## src/rtl/channel_seq_pkg.sv

```systemverilog
// rtl/channel_seq_pkg.sv - shared types, widths and LFSR helper for channel_stim_sequencer
//
// Purpose : sequencer state encoding, datapath widths, Galois LFSR tap mask
//           and a single-step LFSR function.
// Ports   : none (package).
package channel_seq_pkg;

   typedef enum logic [2:0] {
      ST_IDLE,
      ST_WARMUP,
      ST_RUN,
      ST_DRAIN,
      ST_DONE
   } seq_state_e;

   localparam int LEVEL_W = 2;
   localparam int VOLT_W  = 16;
   localparam int CNT_W   = 20;
   localparam int SMP_W   = LEVEL_W + VOLT_W;

   // x^16 + x^14 + x^13 + x^11 + 1, right-shifting Galois form
   localparam logic [15:0] LFSR_TAPS = 16'hB400;

   function automatic logic [15:0] lfsr_step(input logic [15:0] s);
      return s[0] ? ((s >> 1) ^ LFSR_TAPS) : (s >> 1);
   endfunction

endpackage

```

## src/rtl/channel_stim_sequencer_if.sv

```systemverilog
// rtl/channel_stim_sequencer_if.sv - sample stream interface (valid/ready, level + voltage)
//
// Purpose : carries FIFO-head samples from the sequencer to a consumer.
// Signals : smp_valid   head sample valid (master -> slave)
//           smp_ready   consumer accepts head (slave -> master)
//           smp_level   level tag of head sample
//           smp_voltage retention voltage of head sample
interface channel_stim_sequencer_if;
   import channel_seq_pkg::*;

   logic                 smp_valid;
   logic                 smp_ready;
   logic [LEVEL_W-1:0]   smp_level;
   logic [VOLT_W-1:0]    smp_voltage;

   modport master (output smp_valid, output smp_level, output smp_voltage, input smp_ready);
   modport slave  (input smp_valid, input smp_level, input smp_voltage, output smp_ready);

endinterface

```

## src/rtl/channel_sample_fifo.sv

```systemverilog
// rtl/channel_sample_fifo.sv - first-word-fall-through sample FIFO
//
// Purpose : stores {level, voltage} samples; head is visible on dout whenever
//           empty is low, one cycle after the push that filled it.
// Ports   : clk, reset (async, active-low)
//           push/din  write one entry (ignored when full)
//           pop       drop the head entry (ignored when empty)
//           dout      head entry
//           full, empty occupancy flags
module channel_sample_fifo #(
   parameter int DEPTH = 16,
   parameter int WIDTH = 18
) (
   input  logic             clk,
   input  logic             reset,
   input  logic             push,
   input  logic             pop,
   input  logic [WIDTH-1:0] din,
   output logic [WIDTH-1:0] dout,
   output logic             full,
   output logic             empty
);

   localparam int AW = (DEPTH > 1) ? $clog2(DEPTH) : 1;

   logic [WIDTH-1:0] mem_q [DEPTH];
   logic [AW-1:0]    wr_ptr_q, wr_ptr_d;
   logic [AW-1:0]    rd_ptr_q, rd_ptr_d;
   logic [AW:0]      count_q, count_d;
   logic             push_ok, pop_ok;

   assign full    = (count_q == (AW+1)'(DEPTH));
   assign empty   = (count_q == '0);
   assign push_ok = push && !full;
   assign pop_ok  = pop && !empty;
   assign dout    = mem_q[rd_ptr_q];

   always_comb begin
      wr_ptr_d = wr_ptr_q;
      rd_ptr_d = rd_ptr_q;
      count_d  = count_q;
      if (push_ok) wr_ptr_d = wr_ptr_q + AW'(1);
      if (pop_ok)  rd_ptr_d = rd_ptr_q + AW'(1);
      // simultaneous push and pop leaves the count unchanged
      if (push_ok && !pop_ok)      count_d = count_q + (AW+1)'(1);
      else if (pop_ok && !push_ok) count_d = count_q - (AW+1)'(1);
   end

   always_ff @(posedge clk or negedge reset) begin
      if (!reset) begin
         wr_ptr_q <= '0;
         rd_ptr_q <= '0;
         count_q  <= '0;
      end else begin
         wr_ptr_q <= wr_ptr_d;
         rd_ptr_q <= rd_ptr_d;
         count_q  <= count_d;
      end
   end

   // storage needs no reset: entries are only read after being written
   always_ff @(posedge clk) begin
      if (push_ok) mem_q[wr_ptr_q] <= din;
   end

endmodule

```

## src/rtl/channel_stim_sequencer.sv

```systemverilog
// rtl/channel_stim_sequencer.sv - sequences the flash channel model and streams tagged samples
//
// Purpose : drives pseudo-random levels into the channel model, discards
//           warm-up results, tags run results with their level and queues
//           them into a FIFO for a downstream consumer.
// Ports   : clk, reset (async, active-low)
//           start            one-cycle pulse, accepted in IDLE or DONE
//           cfg_num_samples  counted samples per run, latched on start
//           model_level      level presented to the channel model
//           model_en         advances the channel model one step
//           model_voltage    model result, LATENCY enabled cycles after its level
//           smp              sample stream (master)
//           busy, done       run status
//           sample_cnt       samples popped in the current run (saturating)
module channel_stim_sequencer
   import channel_seq_pkg::*;
#(
   parameter int          LATENCY    = 8,
   parameter int          WARMUP_CYC = 80,
   parameter int          FIFO_DEPTH = 16,
   parameter logic [15:0] LFSR_SEED  = 16'hACE1
) (
   input  logic                  clk,
   input  logic                  reset,
   input  logic                  start,
   input  logic [CNT_W-1:0]      cfg_num_samples,
   output logic [LEVEL_W-1:0]    model_level,
   output logic                  model_en,
   input  logic [VOLT_W-1:0]     model_voltage,
   channel_stim_sequencer_if.master smp,
   output logic                  busy,
   output logic                  done,
   output logic [CNT_W-1:0]      sample_cnt
);

   seq_state_e         state_q, state_d;
   logic [CNT_W-1:0]   cnt_q, cnt_d;
   logic [CNT_W-1:0]   num_q, num_d;
   logic [15:0]        lfsr_q, lfsr_d;
   logic [CNT_W-1:0]   sample_cnt_q, sample_cnt_d;
   // each stage holds {tag, level}; tag marks results that are to be kept
   logic [LEVEL_W:0]   pipe_q [LATENCY];
   logic [LEVEL_W:0]   pipe_d [LATENCY];

   logic               fifo_full, fifo_empty;
   logic               push, pop;
   logic               drain_complete;
   logic               tag;
   logic [SMP_W-1:0]   fifo_dout;

   assign busy           = (state_q == ST_WARMUP) || (state_q == ST_RUN) || (state_q == ST_DRAIN);
   assign done           = (state_q == ST_DONE);
   assign drain_complete = (state_q == ST_DRAIN) && (cnt_q == CNT_W'(LATENCY));
   assign model_en       = busy && !drain_complete && !fifo_full;
   assign model_level    = busy ? lfsr_q[LEVEL_W-1:0] : '0;
   assign tag            = (state_q == ST_RUN);
   assign push           = model_en && pipe_q[LATENCY-1][LEVEL_W];
   assign pop            = smp.smp_valid && smp.smp_ready;
   assign sample_cnt     = sample_cnt_q;

   assign smp.smp_valid   = !fifo_empty;
   assign smp.smp_level   = fifo_dout[SMP_W-1:VOLT_W];
   assign smp.smp_voltage = fifo_dout[VOLT_W-1:0];

   always_comb begin
      state_d      = state_q;
      cnt_d        = cnt_q;
      num_d        = num_q;
      lfsr_d       = lfsr_q;
      sample_cnt_d = sample_cnt_q;
      pipe_d       = pipe_q;

      if (pop && (sample_cnt_q != {CNT_W{1'b1}}))
         sample_cnt_d = sample_cnt_q + CNT_W'(1);

      // LFSR and tag line only move with the model so stalls lose nothing
      if (model_en) begin
         lfsr_d    = lfsr_step(lfsr_q);
         pipe_d[0] = {tag, lfsr_q[LEVEL_W-1:0]};
         for (int i = 1; i < LATENCY; i++) pipe_d[i] = pipe_q[i-1];
      end

      unique case (state_q)
         ST_IDLE, ST_DONE: begin
            if (start) begin
               state_d      = ST_WARMUP;
               cnt_d        = '0;
               num_d        = cfg_num_samples;
               lfsr_d       = LFSR_SEED;
               sample_cnt_d = '0;
            end
         end
         ST_WARMUP: begin
            if (model_en) begin
               if (cnt_q == CNT_W'(WARMUP_CYC - 1)) begin
                  cnt_d   = '0;
                  state_d = (num_q == '0) ? ST_DRAIN : ST_RUN;
               end else begin
                  cnt_d = cnt_q + CNT_W'(1);
               end
            end
         end
         ST_RUN: begin
            if (model_en) begin
               if (cnt_q == num_q - CNT_W'(1)) begin
                  cnt_d   = '0;
                  state_d = ST_DRAIN;
               end else begin
                  cnt_d = cnt_q + CNT_W'(1);
               end
            end
         end
         ST_DRAIN: begin
            if (model_en) cnt_d = cnt_q + CNT_W'(1);
            if (drain_complete && fifo_empty) state_d = ST_DONE;
         end
         default: state_d = ST_IDLE;
      endcase
   end

   always_ff @(posedge clk or negedge reset) begin
      if (!reset) begin
         state_q      <= ST_IDLE;
         cnt_q        <= '0;
         num_q        <= '0;
         lfsr_q       <= LFSR_SEED;
         sample_cnt_q <= '0;
         for (int i = 0; i < LATENCY; i++) pipe_q[i] <= '0;
      end else begin
         state_q      <= state_d;
         cnt_q        <= cnt_d;
         num_q        <= num_d;
         lfsr_q       <= lfsr_d;
         sample_cnt_q <= sample_cnt_d;
         pipe_q       <= pipe_d;
      end
   end

   channel_sample_fifo #(
      .DEPTH (FIFO_DEPTH),
      .WIDTH (SMP_W)
   ) u_fifo (
      .clk   (clk),
      .reset (reset),
      .push  (push),
      .pop   (pop),
      .din   ({pipe_q[LATENCY-1][LEVEL_W-1:0], model_voltage}),
      .dout  (fifo_dout),
      .full  (fifo_full),
      .empty (fifo_empty)
   );

endmodule
```

## src/flat_wrapper.sv

```systemverilog
// flat-port wrapper written by rule: the top's interface ports become plain ports
module channel_stim_sequencer_flat import channel_seq_pkg::*;
#(
   parameter int          LATENCY    = 8,
   parameter int          WARMUP_CYC = 80,
   parameter int          FIFO_DEPTH = 16,
   parameter logic [15:0] LFSR_SEED  = 16'hACE1
)
  (clk, reset, start, cfg_num_samples, model_level, model_en, model_voltage, busy, done, sample_cnt, smp_smp_valid, smp_smp_level, smp_smp_voltage, smp_smp_ready);
  channel_stim_sequencer_if smp_i ();
  input  logic clk;
  input  logic reset;
  input  logic start;
  input  logic [CNT_W-1:0] cfg_num_samples;
  output logic [LEVEL_W-1:0] model_level;
  output logic model_en;
  input  logic [VOLT_W-1:0] model_voltage;
  output logic busy;
  output logic done;
  output logic [CNT_W-1:0] sample_cnt;
  output wire logic [$bits(smp_i.smp_valid)-1:0] smp_smp_valid;
  output wire logic [$bits(smp_i.smp_level)-1:0] smp_smp_level;
  output wire logic [$bits(smp_i.smp_voltage)-1:0] smp_smp_voltage;
  input wire logic [$bits(smp_i.smp_ready)-1:0] smp_smp_ready;
  assign smp_smp_valid = smp_i.smp_valid;
  assign smp_smp_level = smp_i.smp_level;
  assign smp_smp_voltage = smp_i.smp_voltage;
  assign smp_i.smp_ready = smp_smp_ready;
  channel_stim_sequencer #(.LATENCY(LATENCY), .WARMUP_CYC(WARMUP_CYC), .FIFO_DEPTH(FIFO_DEPTH), .LFSR_SEED(LFSR_SEED)) u_core (.clk(clk), .reset(reset), .start(start), .cfg_num_samples(cfg_num_samples), .model_level(model_level), .model_en(model_en), .model_voltage(model_voltage), .smp(smp_i), .busy(busy), .done(done), .sample_cnt(sample_cnt));
endmodule
```

## config.mk

```make
export PLATFORM = ihp-sg13g2
export DESIGN_NAME = channel_stim_sequencer_flat
export DESIGN_NICKNAME = d
export VERILOG_FILES = /design/src/rtl/channel_seq_pkg.sv /design/src/rtl/channel_stim_sequencer_if.sv /design/src/rtl/channel_sample_fifo.sv /design/src/rtl/channel_stim_sequencer.sv /design/src/flat_wrapper.sv
export SDC_FILE = /design/constraint.sdc
export NUM_CORES = 1
export LEC_CHECK = 0
export BUFFER_PORTS_ARGS = -buffer_cell sg13g2_buf_4
export CAP_MARGIN = 20
export CELL_PAD_IN_SITES_DETAIL_PLACEMENT = 1
export CELL_PAD_IN_SITES_GLOBAL_PLACEMENT = 2
export CORE_MARGIN = 24
export CORE_UTILIZATION = 42
export CTS_CLUSTER_SIZE = 6
export DETAILED_ROUTE_END_ITERATION = 6
export PLACE_DENSITY = 0.78
export REMOVE_ABC_BUFFERS = 1
export SLEW_MARGIN = 20
export SYNTH_ARGS = -nofsm -noshare
export SYNTH_HDL_FRONTEND = slang
export SYNTH_SLANG_ARGS = --single-unit
```

## constraint.sdc

```tcl
create_clock -name clk -period 1.8 [get_ports clk]
set_clock_uncertainty 0.15 [all_clocks]
set_input_delay 0.36 -clock clk [delete_from_list [all_inputs] [get_ports clk]]
set_output_delay 0.36 -clock clk [all_outputs]
set_load 0.02 [all_outputs]
```

* Word-level counts from Yosys, hierarchy flattened
Memory sizes are Yosys's and may differ from the RTL's.
Cells that the tools add are included.
** Cells by class
- Add/sub/neg operators :: 7
- Equality and inequality tests :: 16
- Multiplexer cells :: 27
- Bitwise logic cells :: 1
- Reduce and logical (&&, ||, !) cells :: 27
** Operators with widths (count)
- two-way mux 20 bit :: 9
- case mux 20 bit (4 select lines) :: 1
- two-way mux 16 bit :: 4
- adder 20 x 1 -> 20 bit, second input constant :: 2
- == test 20 bit :: 1
- == test 20 x 4 -> 1 bit, second input constant :: 1
- == test 20 x 7 -> 1 bit, second input constant :: 1
- zero test 20 bit :: 1
- inequality test 20 bit, second input constant :: 1
- subtractor 20 x 1 -> 20 bit, second input constant :: 1
- two-way mux 3 bit :: 6
- case mux 3 bit (4 select lines) :: 1
- logical AND 1 bit :: 11
- two-way mux 5 bit :: 2
- adder 4 x 1 -> 4 bit, second input constant :: 2
- inequality test 2 bit, second input constant :: 4
- == test 3 x 2 -> 1 bit, second input constant :: 2
- inequality test 2 x 1 -> 1 bit, second input constant :: 3
- AND reduction 6 bit :: 1
- adder 5 x 1 -> 5 bit, second input constant :: 1
- == test 5 bit, second input constant :: 1
- zero test 1 bit :: 5
- zero test 5 bit :: 1
- AND reduction 5 bit :: 1
- 12 further kinds :: 15
** Storage, ports and cells
- Bits in registers :: 116
- RAM bits :: 288
- Bits of input ports :: 40
- Output and inout port bits :: 44
- Word-level logic and storage cells :: 95
- Memories kept :: 1
** Memory list
- u_core.u_fifo.mem_q :: words 16, width 18, rd ports 1, clocked after Yosys merged registers in 0, write ports 1, line channel_sample_fifo.sv:26 : logic [WIDTH-1:0] mem_q [DEPTH];

* Logic depth before layout (Yosys ltp)
Gate-level depths: netlist of the first run.
- Depth after elaboration :: 11
- Mapped depth :: 15
- Gate-level depth less buffers :: 9

* Modules after synthesis
Synthesis of the first run repeated with hierarchy kept, for this count alone.
** Second synthesis, totals
- Cell total of the unflattened synthesis :: 1492
- Area total of the unflattened synthesis :: 36000.1 sq um
** By module, submodules not included
- channel_sample_fifo :: instances 1, cells each 926, area an instance 26084.6 sq um, seq. area each 14745.6 sq um
- channel_stim_sequencer :: instances 1, cells each 566, area an instance 9915.5 sq um, seq. area each 5045.8 sq um

* Worst setup path before layout of the first run
OpenSTA, ideal clock, no wires.
- Path kind :: register to output
- From :: register u_core.u_fifo.rd_ptr_q[0]
- To :: output port smp_smp_level[1]
- Arrival :: 1437 ps
- Slack :: -147 ps
- Stages on the path, launching flop included :: 6
- Cell sequence :: dfrbpq_1 -> buf_1 -> buf_1 -> buf_1 -> mux4_1 -> mux4_1
** On the way
- Word-level cells in the longest chain between the ends :: 1
** RTL lines
- start: declaration :: line channel_sample_fifo.sv:28 : logic [AW-1:0] rd_ptr_q, rd_ptr_d;
- start signal: assignment :: line channel_sample_fifo.sv:56 : rd_ptr_q <= rd_ptr_d;
- memory read (16 x 18 bit)
- end: declaration :: line flat_wrapper.sv:22 : output wire logic [$bits(smp_i.smp_level)-1:0] smp_smp_level;
No other way between the ends.

* Worst setup path in the final report of the first run
- From :: register u_core.num_q[1]
- To :: register u_core.cnt_q[11]
** On the way
- Word-level cells in the longest chain between the ends :: 5
** RTL lines
- start: declaration :: line channel_stim_sequencer.sv:38 : logic [CNT_W-1:0] num_q, num_d;
- start signal: assignment :: line channel_stim_sequencer.sv:132 : num_q <= num_d;
- subtractor 20 x 1 -> 20 bit :: line channel_stim_sequencer.sv:105 : if (cnt_q == num_q - CNT_W'(1)) begin
- == test 20 bit :: line channel_stim_sequencer.sv:105
- two-way mux 20 bit :: line channel_stim_sequencer.sv:105
- two-way mux 20 bit :: line channel_stim_sequencer.sv:104 : if (model_en) begin
- case mux 20 bit (4 select lines) :: line channel_stim_sequencer.sv:83 : unique case (state_q)
- end signal: assignment :: line channel_stim_sequencer.sv:131 : cnt_q <= cnt_d;
- end: declaration :: line channel_stim_sequencer.sv:37 : logic [CNT_W-1:0] cnt_q, cnt_d;
No other way between the ends. The select of a mux whose other input is x is not followed.
A chain may end at the register's enable or synchronous reset.

==> impl_metrics.json, run 1 <==
{
  "clockRootBuffer": "buf_16",
  "antenna_found_initial": 0,
  "drt-initial-drc-count": 502,
  "hold_viol_final": 0,
  "yosys.area.top_type": "dfrbpq_1",
  "ys_seq_area_share_pct": 56.1,
  "routed_wl_um": 68400,
  "clkLatencyLatePin_ns": 0.32,
  "rsz0062_at_grt": "true",
  "synth.avg_cell_area_um2": 24.8,
  "startpoint": "u_core.num_q[1]",
  "netlist_instances": 1422,
  "switchingPower_mw": 3.57,
  "synth_most_common_cell": "dfrbpq_1",
  "drive_gt1_share_pct": 18.9,
  "required_ns": 1.85,
  "cts_tree": "built",
  "clkPwrFrac_pct": 46.3,
  "grt_pass1_vias": 13600,
  "syn2layout_area_growth_pct": 30.7,
  "vdd_drop_max_v": 0.0105,
  "cts_sinks": 404,
  "cp_top_family": "simple AND/OR/NAND/NOR gates",
  "via_per_inst": 6.06,
  "ys_types": 37,
  "fin_area_um2": 46100,
  "synth-seq-cells": 404,
  "ant_nets": 0,
  "drv_fanout": 1,
  "powerDensity_nw_per_um2": 517,
  "end_kind": "flip-flop",
  "routedWlPerCell_um": 33.7,
  "ctsLongestPathBuffers": 3,
  "netlist_area_um2": 35300,
  "ys.flop_type": "dfrbpq_1",
  "start_util_pct": 42.4,
  "fmax_mhz": 506,
  "grt.overflow.total": 0,
  "fin_nets": 2059,
  "fin_tns_setup_ns": -4.95,
  "relSlewSlack_pct": 88.7,
  "slew_viol_final": 0,
  "path_max_fanout": 7,
  "drcViolationCount": 0,
  "io_buffers": 83,
  "ioPinCount": 84,
  "htreeDepth": 4,
  "nFillCells": 4700,
  "fin_crit_ns": 1.98,
  "tightest_slew_ns": 0.283,
  "combPwrFrac_pct": 2.2,
  "nWellTaps": 0,
  "cts_buffers": 85,
  "path_clk_slew_ns": 0.02,
  "row_count": 76,
  "fin_ws_ns": -0.176,
  "pwr-share-seq_pct": 51.5,
  "violations": "max-fanout violations, negative setup slack",
  "dpl.hpwl_um": 49100,
  "synth_area_leaders": "dfrbpq_1 (56%), mux2_1 (17%), mux4_1 (9.7%), buf_1 (2.1%), xnor2_1 (1.5%)",
  "synth_top_cell_area_share_pct": 56.1,
  "path_buf_inv": 4,
  "firstDrtPassIters": 4,
  "fin_crit_sh_pct": 110,
  "vias": 12300,
  "hold_start": "cfg_num_samples[5]",
  "worstReg2RegStart": "u_core.num_q[1]",
  "yosysWarnings": 1,
  "multi_input_area_um2": 13600,
  "hold_ws_ns": 0.0625,
  "antenna_cells": 0,
  "gp_congestion": 0.469,
  "total_power_mw": 23.8,
  "leakage_nw": 2570,
  "placedInstanceArea_um2": 39500,
  "fp.dieH_um": 338,
  "grt_pass1_wl_um": 103000,
  "grt_start_max_net_pins": 17,
  "hold_path_class": "in2reg",
  "crit_type": "reg2reg",
  "path_cells": "buf_1 -> or3_1 -> mux2_1 -> o21ai_1 -> nand3_1 -> buf_4 -> nor4_2 -> nand3b_1 -> o21ai_1 -> buf_8 -> buf_1 -> nor2_2",
  "arrival_ns": 2.02,
  "seqCellArea_um2": 19800,
  "startpoint_type": "flip-flop",
  "cpPeakStageDelay_ns": 0.21,
  "die_x_um": 338,
  "setup_viol": 76,
  "synth_commonest_cells": "dfrbpq_1 (404), mux2_1 (330), buf_1 (100)",
  "status": "finished with violations",
  "track_usage_pct": 7.77,
  "intPower_mw": 20.3,
  "maxCapViolCount": 0,
  "design.die.area_um2": 114000,
  "cp_slowest_cell": "o21ai_1",
  "sw_frac_of_total_pct": 15.0,
  "coreArea_um2": 83200
}
-- sequential cells by signal (all words and copies together), names as in the netlist --
signal and flops:
u_core.lfsr_q 16, u_core.u_fifo.mem_q 288, u_core.u_fifo.rd_ptr_q 4, u_core.sample_cnt 20, u_core.u_fifo.wr_ptr_q 4, u_core.u_fifo.count_q 5
u_core.cnt_q 20, u_core.num_q 20, u_core.state_q 3, u_core.pipe_q 24
-- worst min-delay path, stage by stage --
cell	delay (ns)
buf_4	0.06
nand2_1	0.03
o21ai_1	0.04
-- path summary, 6_finish.rpt --
check                                            end  slack (ns)  cells after the start
max                                 u_core.cnt_q[11]       -0.18                     12
min                                  u_core.num_q[5]        0.06                      3
max reg2reg                         u_core.cnt_q[11]       -0.18                     12
min reg2reg                         u_core.lfsr_q[7]        0.12                      1
max in group asynchronous  u_core.u_fifo.wr_ptr_q[0]        0.92                      3
min in group asynchronous           u_core.lfsr_q[4]        0.12                      1
-- power by group through the flow --
stage / clock network [mW] / registers, mW / logic [mW]
finish: 11.0 / 12.3 / 0.524
global route: 11.5 / 12.3 / 0.580
CTS: 11.1 / 12.3 / 0.512
detailed placement: 0 / 12.4 / 0.501
global placement: 0 / 12.4 / 0.491
floorplan: 0 / 12.3 / 0.286
-- metal layers --
metal | global-route usage, % | wire, um | vias to the layer above
Metal5 | 0 | 0 | -
Metal4 | 0.0300 | 923 | 0
Metal3 | 11.6 | 28100 | 103
Metal2 | 20.3 | 39400 | 5788
Metal1 | - | - | 6410
-- cell usage in the layout (no fill, tap or decap), types with 40 or more instances in the layout --
cell type,instances
buf_1,175
buf_16,130
buf_4,84
buf_8,77
dfrbpq_1,394
mux2_1,330
mux4_1,90
nand2_1,40
nand3_1,46
nor2_1,44
o21ai_1,42
tiehi,288
-- repair_timing --
action	4_1_cts	5_1_grt
hold buffers	0	0
setup buffers	24	36
resized for setup	84	123
setup endpoints to repair	153	356
pin swaps	31	17
-- cell type report --
class	count	share of cell area, %
multi-input combinational	812	29.4
sequential	404	43.0
timing repair buffer	395	13.1
clock inverter	1	0.0236
clock buffer	97	9.54
inverter	33	0.417
tie	288	4.53
-- logic make-up after synthesis --
| logic type | Yosys count | synth area share [%] |
|---|---|---|
| muxes | 420 | 26.7 |
| AOI/OAI and AO/OA | 66 | 1.84 |
| xor gates and xnor gates | 62 | 2.55 |
| buffers and inverters | 205 | 5.84 |
| and+or+nand+nor | 264 | 6.96 |
| other | 1 | 0.0206 |
| DFF | 404 | 56.1 |
-- metrics by stage --
stage	util [%]	std cells	setup slack, ns
2_1_floorplan	-	1537	-1.71
3_3_place_gp	47.5	1882	-0.184
3_5_place_dp	47.5	1882	-0.256
4_1_cts	53.9	2004	-0.186
5_1_grt	55.5	2030	-0.318
6_report	55.5	2030	-0.176
(Power assumes the default switching activity.)
==> run 2: changes to the inputs <==
CELL_PAD_IN_SITES_DETAIL_PLACEMENT = not set   (was 1)
CELL_PAD_IN_SITES_GLOBAL_PLACEMENT = not set   (was 2)
CORE_UTILIZATION = 55   (was 42)
RECOVER_POWER = 25   (was not set)
SKIP_LAST_GASP = 1   (was not set)
==> run 2 against run 1 <==
Compared with the run above:
- the run still ends with max-fanout violations, negative setup slack unresolved
- combinational power is 9.5% higher
- core utilization increased by 18 points
- non-clock buffer count is 31 higher
- global-route usage up 1.6 points
- setup slack lost 0.027 ns
- worst hold slack got worse by 0.030 ns
- cell count grew 1.5%
- die area down 20%
- first-iteration DRC count grew 65%
- clock power barely moved
- critical endpoint is now smp_smp_voltage[5]
==> impl_metrics.json, run 2 (synthesized netlist as in run 1, its figures left out) <==
{
  "status": "finished with violations",
  "crit_top_cell": "mux4_1",
  "gp_congestion": 0.476,
  "maxCapViolCount": 0,
  "routed_wl_um": 68600,
  "firstDrtPassIters": 5,
  "arrival_ns": 1.49,
  "fp.dieH_um": 301,
  "wl_metal2_um": 39500,
  "relSlewSlack_pct": 85.9,
  "tightest_slew_ns": 0.353,
  "rsz0062_at_grt": "true",
  "grt_pass1_wl_um": 100000,
  "fin_tns_setup_ns": -26.72,
  "maxUsedRoutingLayer": "Metal4",
  "fin_ws_ns": -0.203,
  "route.metal4.wl_um": 2270,
  "regMostFlops": "u_core.u_fifo.mem_q",
  "routedWlPerCell_um": 33.3,
  "cp_slowest_cell": "mux4_1",
  "row_count": 66,
  "largest_reg_flops": 288,
  "cts_tree": "built",
  "ioPinCount": 84,
  "ant_nets": 0,
  "via_per_inst": 6.28,
  "required_ns": 1.29,
  "hold_viol_final": 0,
  "dpl.hpwl_um": 43900,
  "coreArea_um2": 63100,
  "antenna_found_initial": 0,
  "start_util_pct": 55.9,
  "fmax_mhz": 499,
  "grt_pass1_vias": 13500,
  "final_common_cell": "dfrbpq_1",
  "die_x_um": 301,
  "drcViolationCount": 0,
  "drive_gt1_share_pct": 18.7,
  "htreeDepth": 4,
  "path_cells": "buf_16 -> buf_2 -> mux4_1 -> mux4_1 -> buf_4",
  "io_buffers": 83,
  "track_usage_pct": 9.35,
  "path_clk_slew_ns": 0.02,
  "mostFrequentLayoutCells": "dfrbpq_1 (392), mux2_1 (330), tiehi (288), buf_1 (179), buf_16 (128)",
  "cts_buffers": 85,
  "cts_sinks": 404,
  "grt.overflow.total": 0,
  "reg.largest.list": "u_core.u_fifo.mem_q x288, u_core.pipe_q x24",
  "fin_crit_sh_pct": 111,
  "fin_nets": 2090,
  "crit_type": "reg2out",
  "path_max_fanout": 7,
  "cpPeakStageDelay_ns": 0.28,
  "design.die.area_um2": 90800,
  "route.metal3.wl_um": 26900,
  "nWellTaps": 0,
  "fin_crit_ns": 2.00,
  "startpoint_type": "flip-flop",
  "hold_ws_ns": 0.0324,
  "vias": 12900,
  "drv_fanout": 1,
  "setup_viol": 317,
  "grt_start_max_net_pins": 17,
  "clkLatencyLatePin_ns": 0.40,
  "clockRootBuffer": "buf_8",
  "violations": "max-fanout violations, negative setup slack",
  "hold_path_class": "in2reg",
  "leakage_nw": 1540,
  "ctsLongestPathBuffers": 3,
  "nFillCells": 2212,
  "vdd_drop_max_v": 0.00737,
  "antenna_cells": 0,
  "powerDensity_nw_per_um2": 514,
  "syn2layout_area_growth_pct": 31.6,
  "slew_viol_final": 0,
  "end_kind": "primary output",
  "drt-initial-drc-count": 827
}
[run 2: cell count changes in the layout (fill, tap and decap cells not counted), moves of 2 or more]
cell | before | now
dlygate4sd3_1 | 0 | 33
buf_8 | 77 | 64
buf_4 | 84 | 89
buf_1 | 175 | 179
buf_2 | 26 | 30
nor2_1 | 44 | 41
nor2_2 | 17 | 20
a21oi_1 | 10 | 8
a21oi_2 | 2 | 4
buf_16 | 130 | 128
dfrbpq_1 | 394 | 392
dfrbpq_2 | 10 | 12
[run 2: routing by layer]
layer | up-vias | GRT usage, %
Metal4 | 0 | 0.241
Metal3 | 350 | 13.9
Metal1 | 6465 | -
Metal5 | - | 0
Metal2 | 6118 | 24.4
[run 2: layout make-up]
type                    instances  area, um^2  area share, %
clock buffers                  97        4380           9.43
clock inverters                 1        10.9         0.0234
inverters                      33         201          0.434
multi-input cells             812       13600           29.3
flip-flops and latches        404       19800           42.7
tie cells                     288        2090           4.50
repair buffers                426        6340           13.7
[run 2: per-stage QoR]
| step | cells | total power, mW | setup slack, ns | instance area (um^2) | util [%] |
|---|---|---|---|---|---|
| floorplan | 1537 | 12.6 | -1.71 | 35500 | - |
| finish | 2061 | 23.9 | -0.203 | 46400 | 73.6 |
| detailed placement | 1858 | 12.9 | -0.121 | 39200 | 62.1 |
| global route | 2061 | 24.3 | -0.289 | 46400 | 73.6 |
| global placement | 1858 | 12.8 | -0.0585 | 39200 | 62.1 |
| CTS | 2029 | 23.8 | -0.186 | 45000 | 71.3 |
[run 2: path summary, 6_finish.rpt]
check	start	endpoint	slack, ns	depth (start not counted)
min	model_voltage[1]	u_core.u_fifo.mem_q[2][1]	0.03	2
max	u_core.u_fifo.rd_ptr_q[0]	smp_smp_voltage[5]	-0.20	5
min in group asynchronous	reset	u_core.cnt_q[17]	0.53	2
max reg2reg	u_core.u_fifo.count_q[0]	u_core.u_fifo.mem_q[6][1]	-0.18	12
min reg2reg	u_core.lfsr_q[15]	u_core.lfsr_q[14]	0.13	1
max in group asynchronous	reset	u_core.u_fifo.rd_ptr_q[0]	0.41	4
[run 2: critical path, delay by kind of cell (launching register included)]
kind / cells / cell delay [ns]
multiplexers: 2 / 0.52
buffers and inverters: 3 / 0.34
flip-flops: 1 / 0.23
[run 2: repair_timing]
action | CTS | global route
setup buffers | 50 | 45
gates resized for setup | 91 | 123
hold endpoints to repair | 59 | 2
gates cloned | 0 | 0
pin swaps | 42 | 28
hold buffers | 31 | 2
setup endpoints to repair | 239 | 360
[run 2: where the power goes]
group / switching, mW / total (mW) / internal, mW
sequential: 0.111 / 12.3 / 12.2
combinational: 0.267 / 0.574 / 0.307
clock: 3.23 / 11.0 / 7.77
total: 3.61 / 23.9 / 20.3
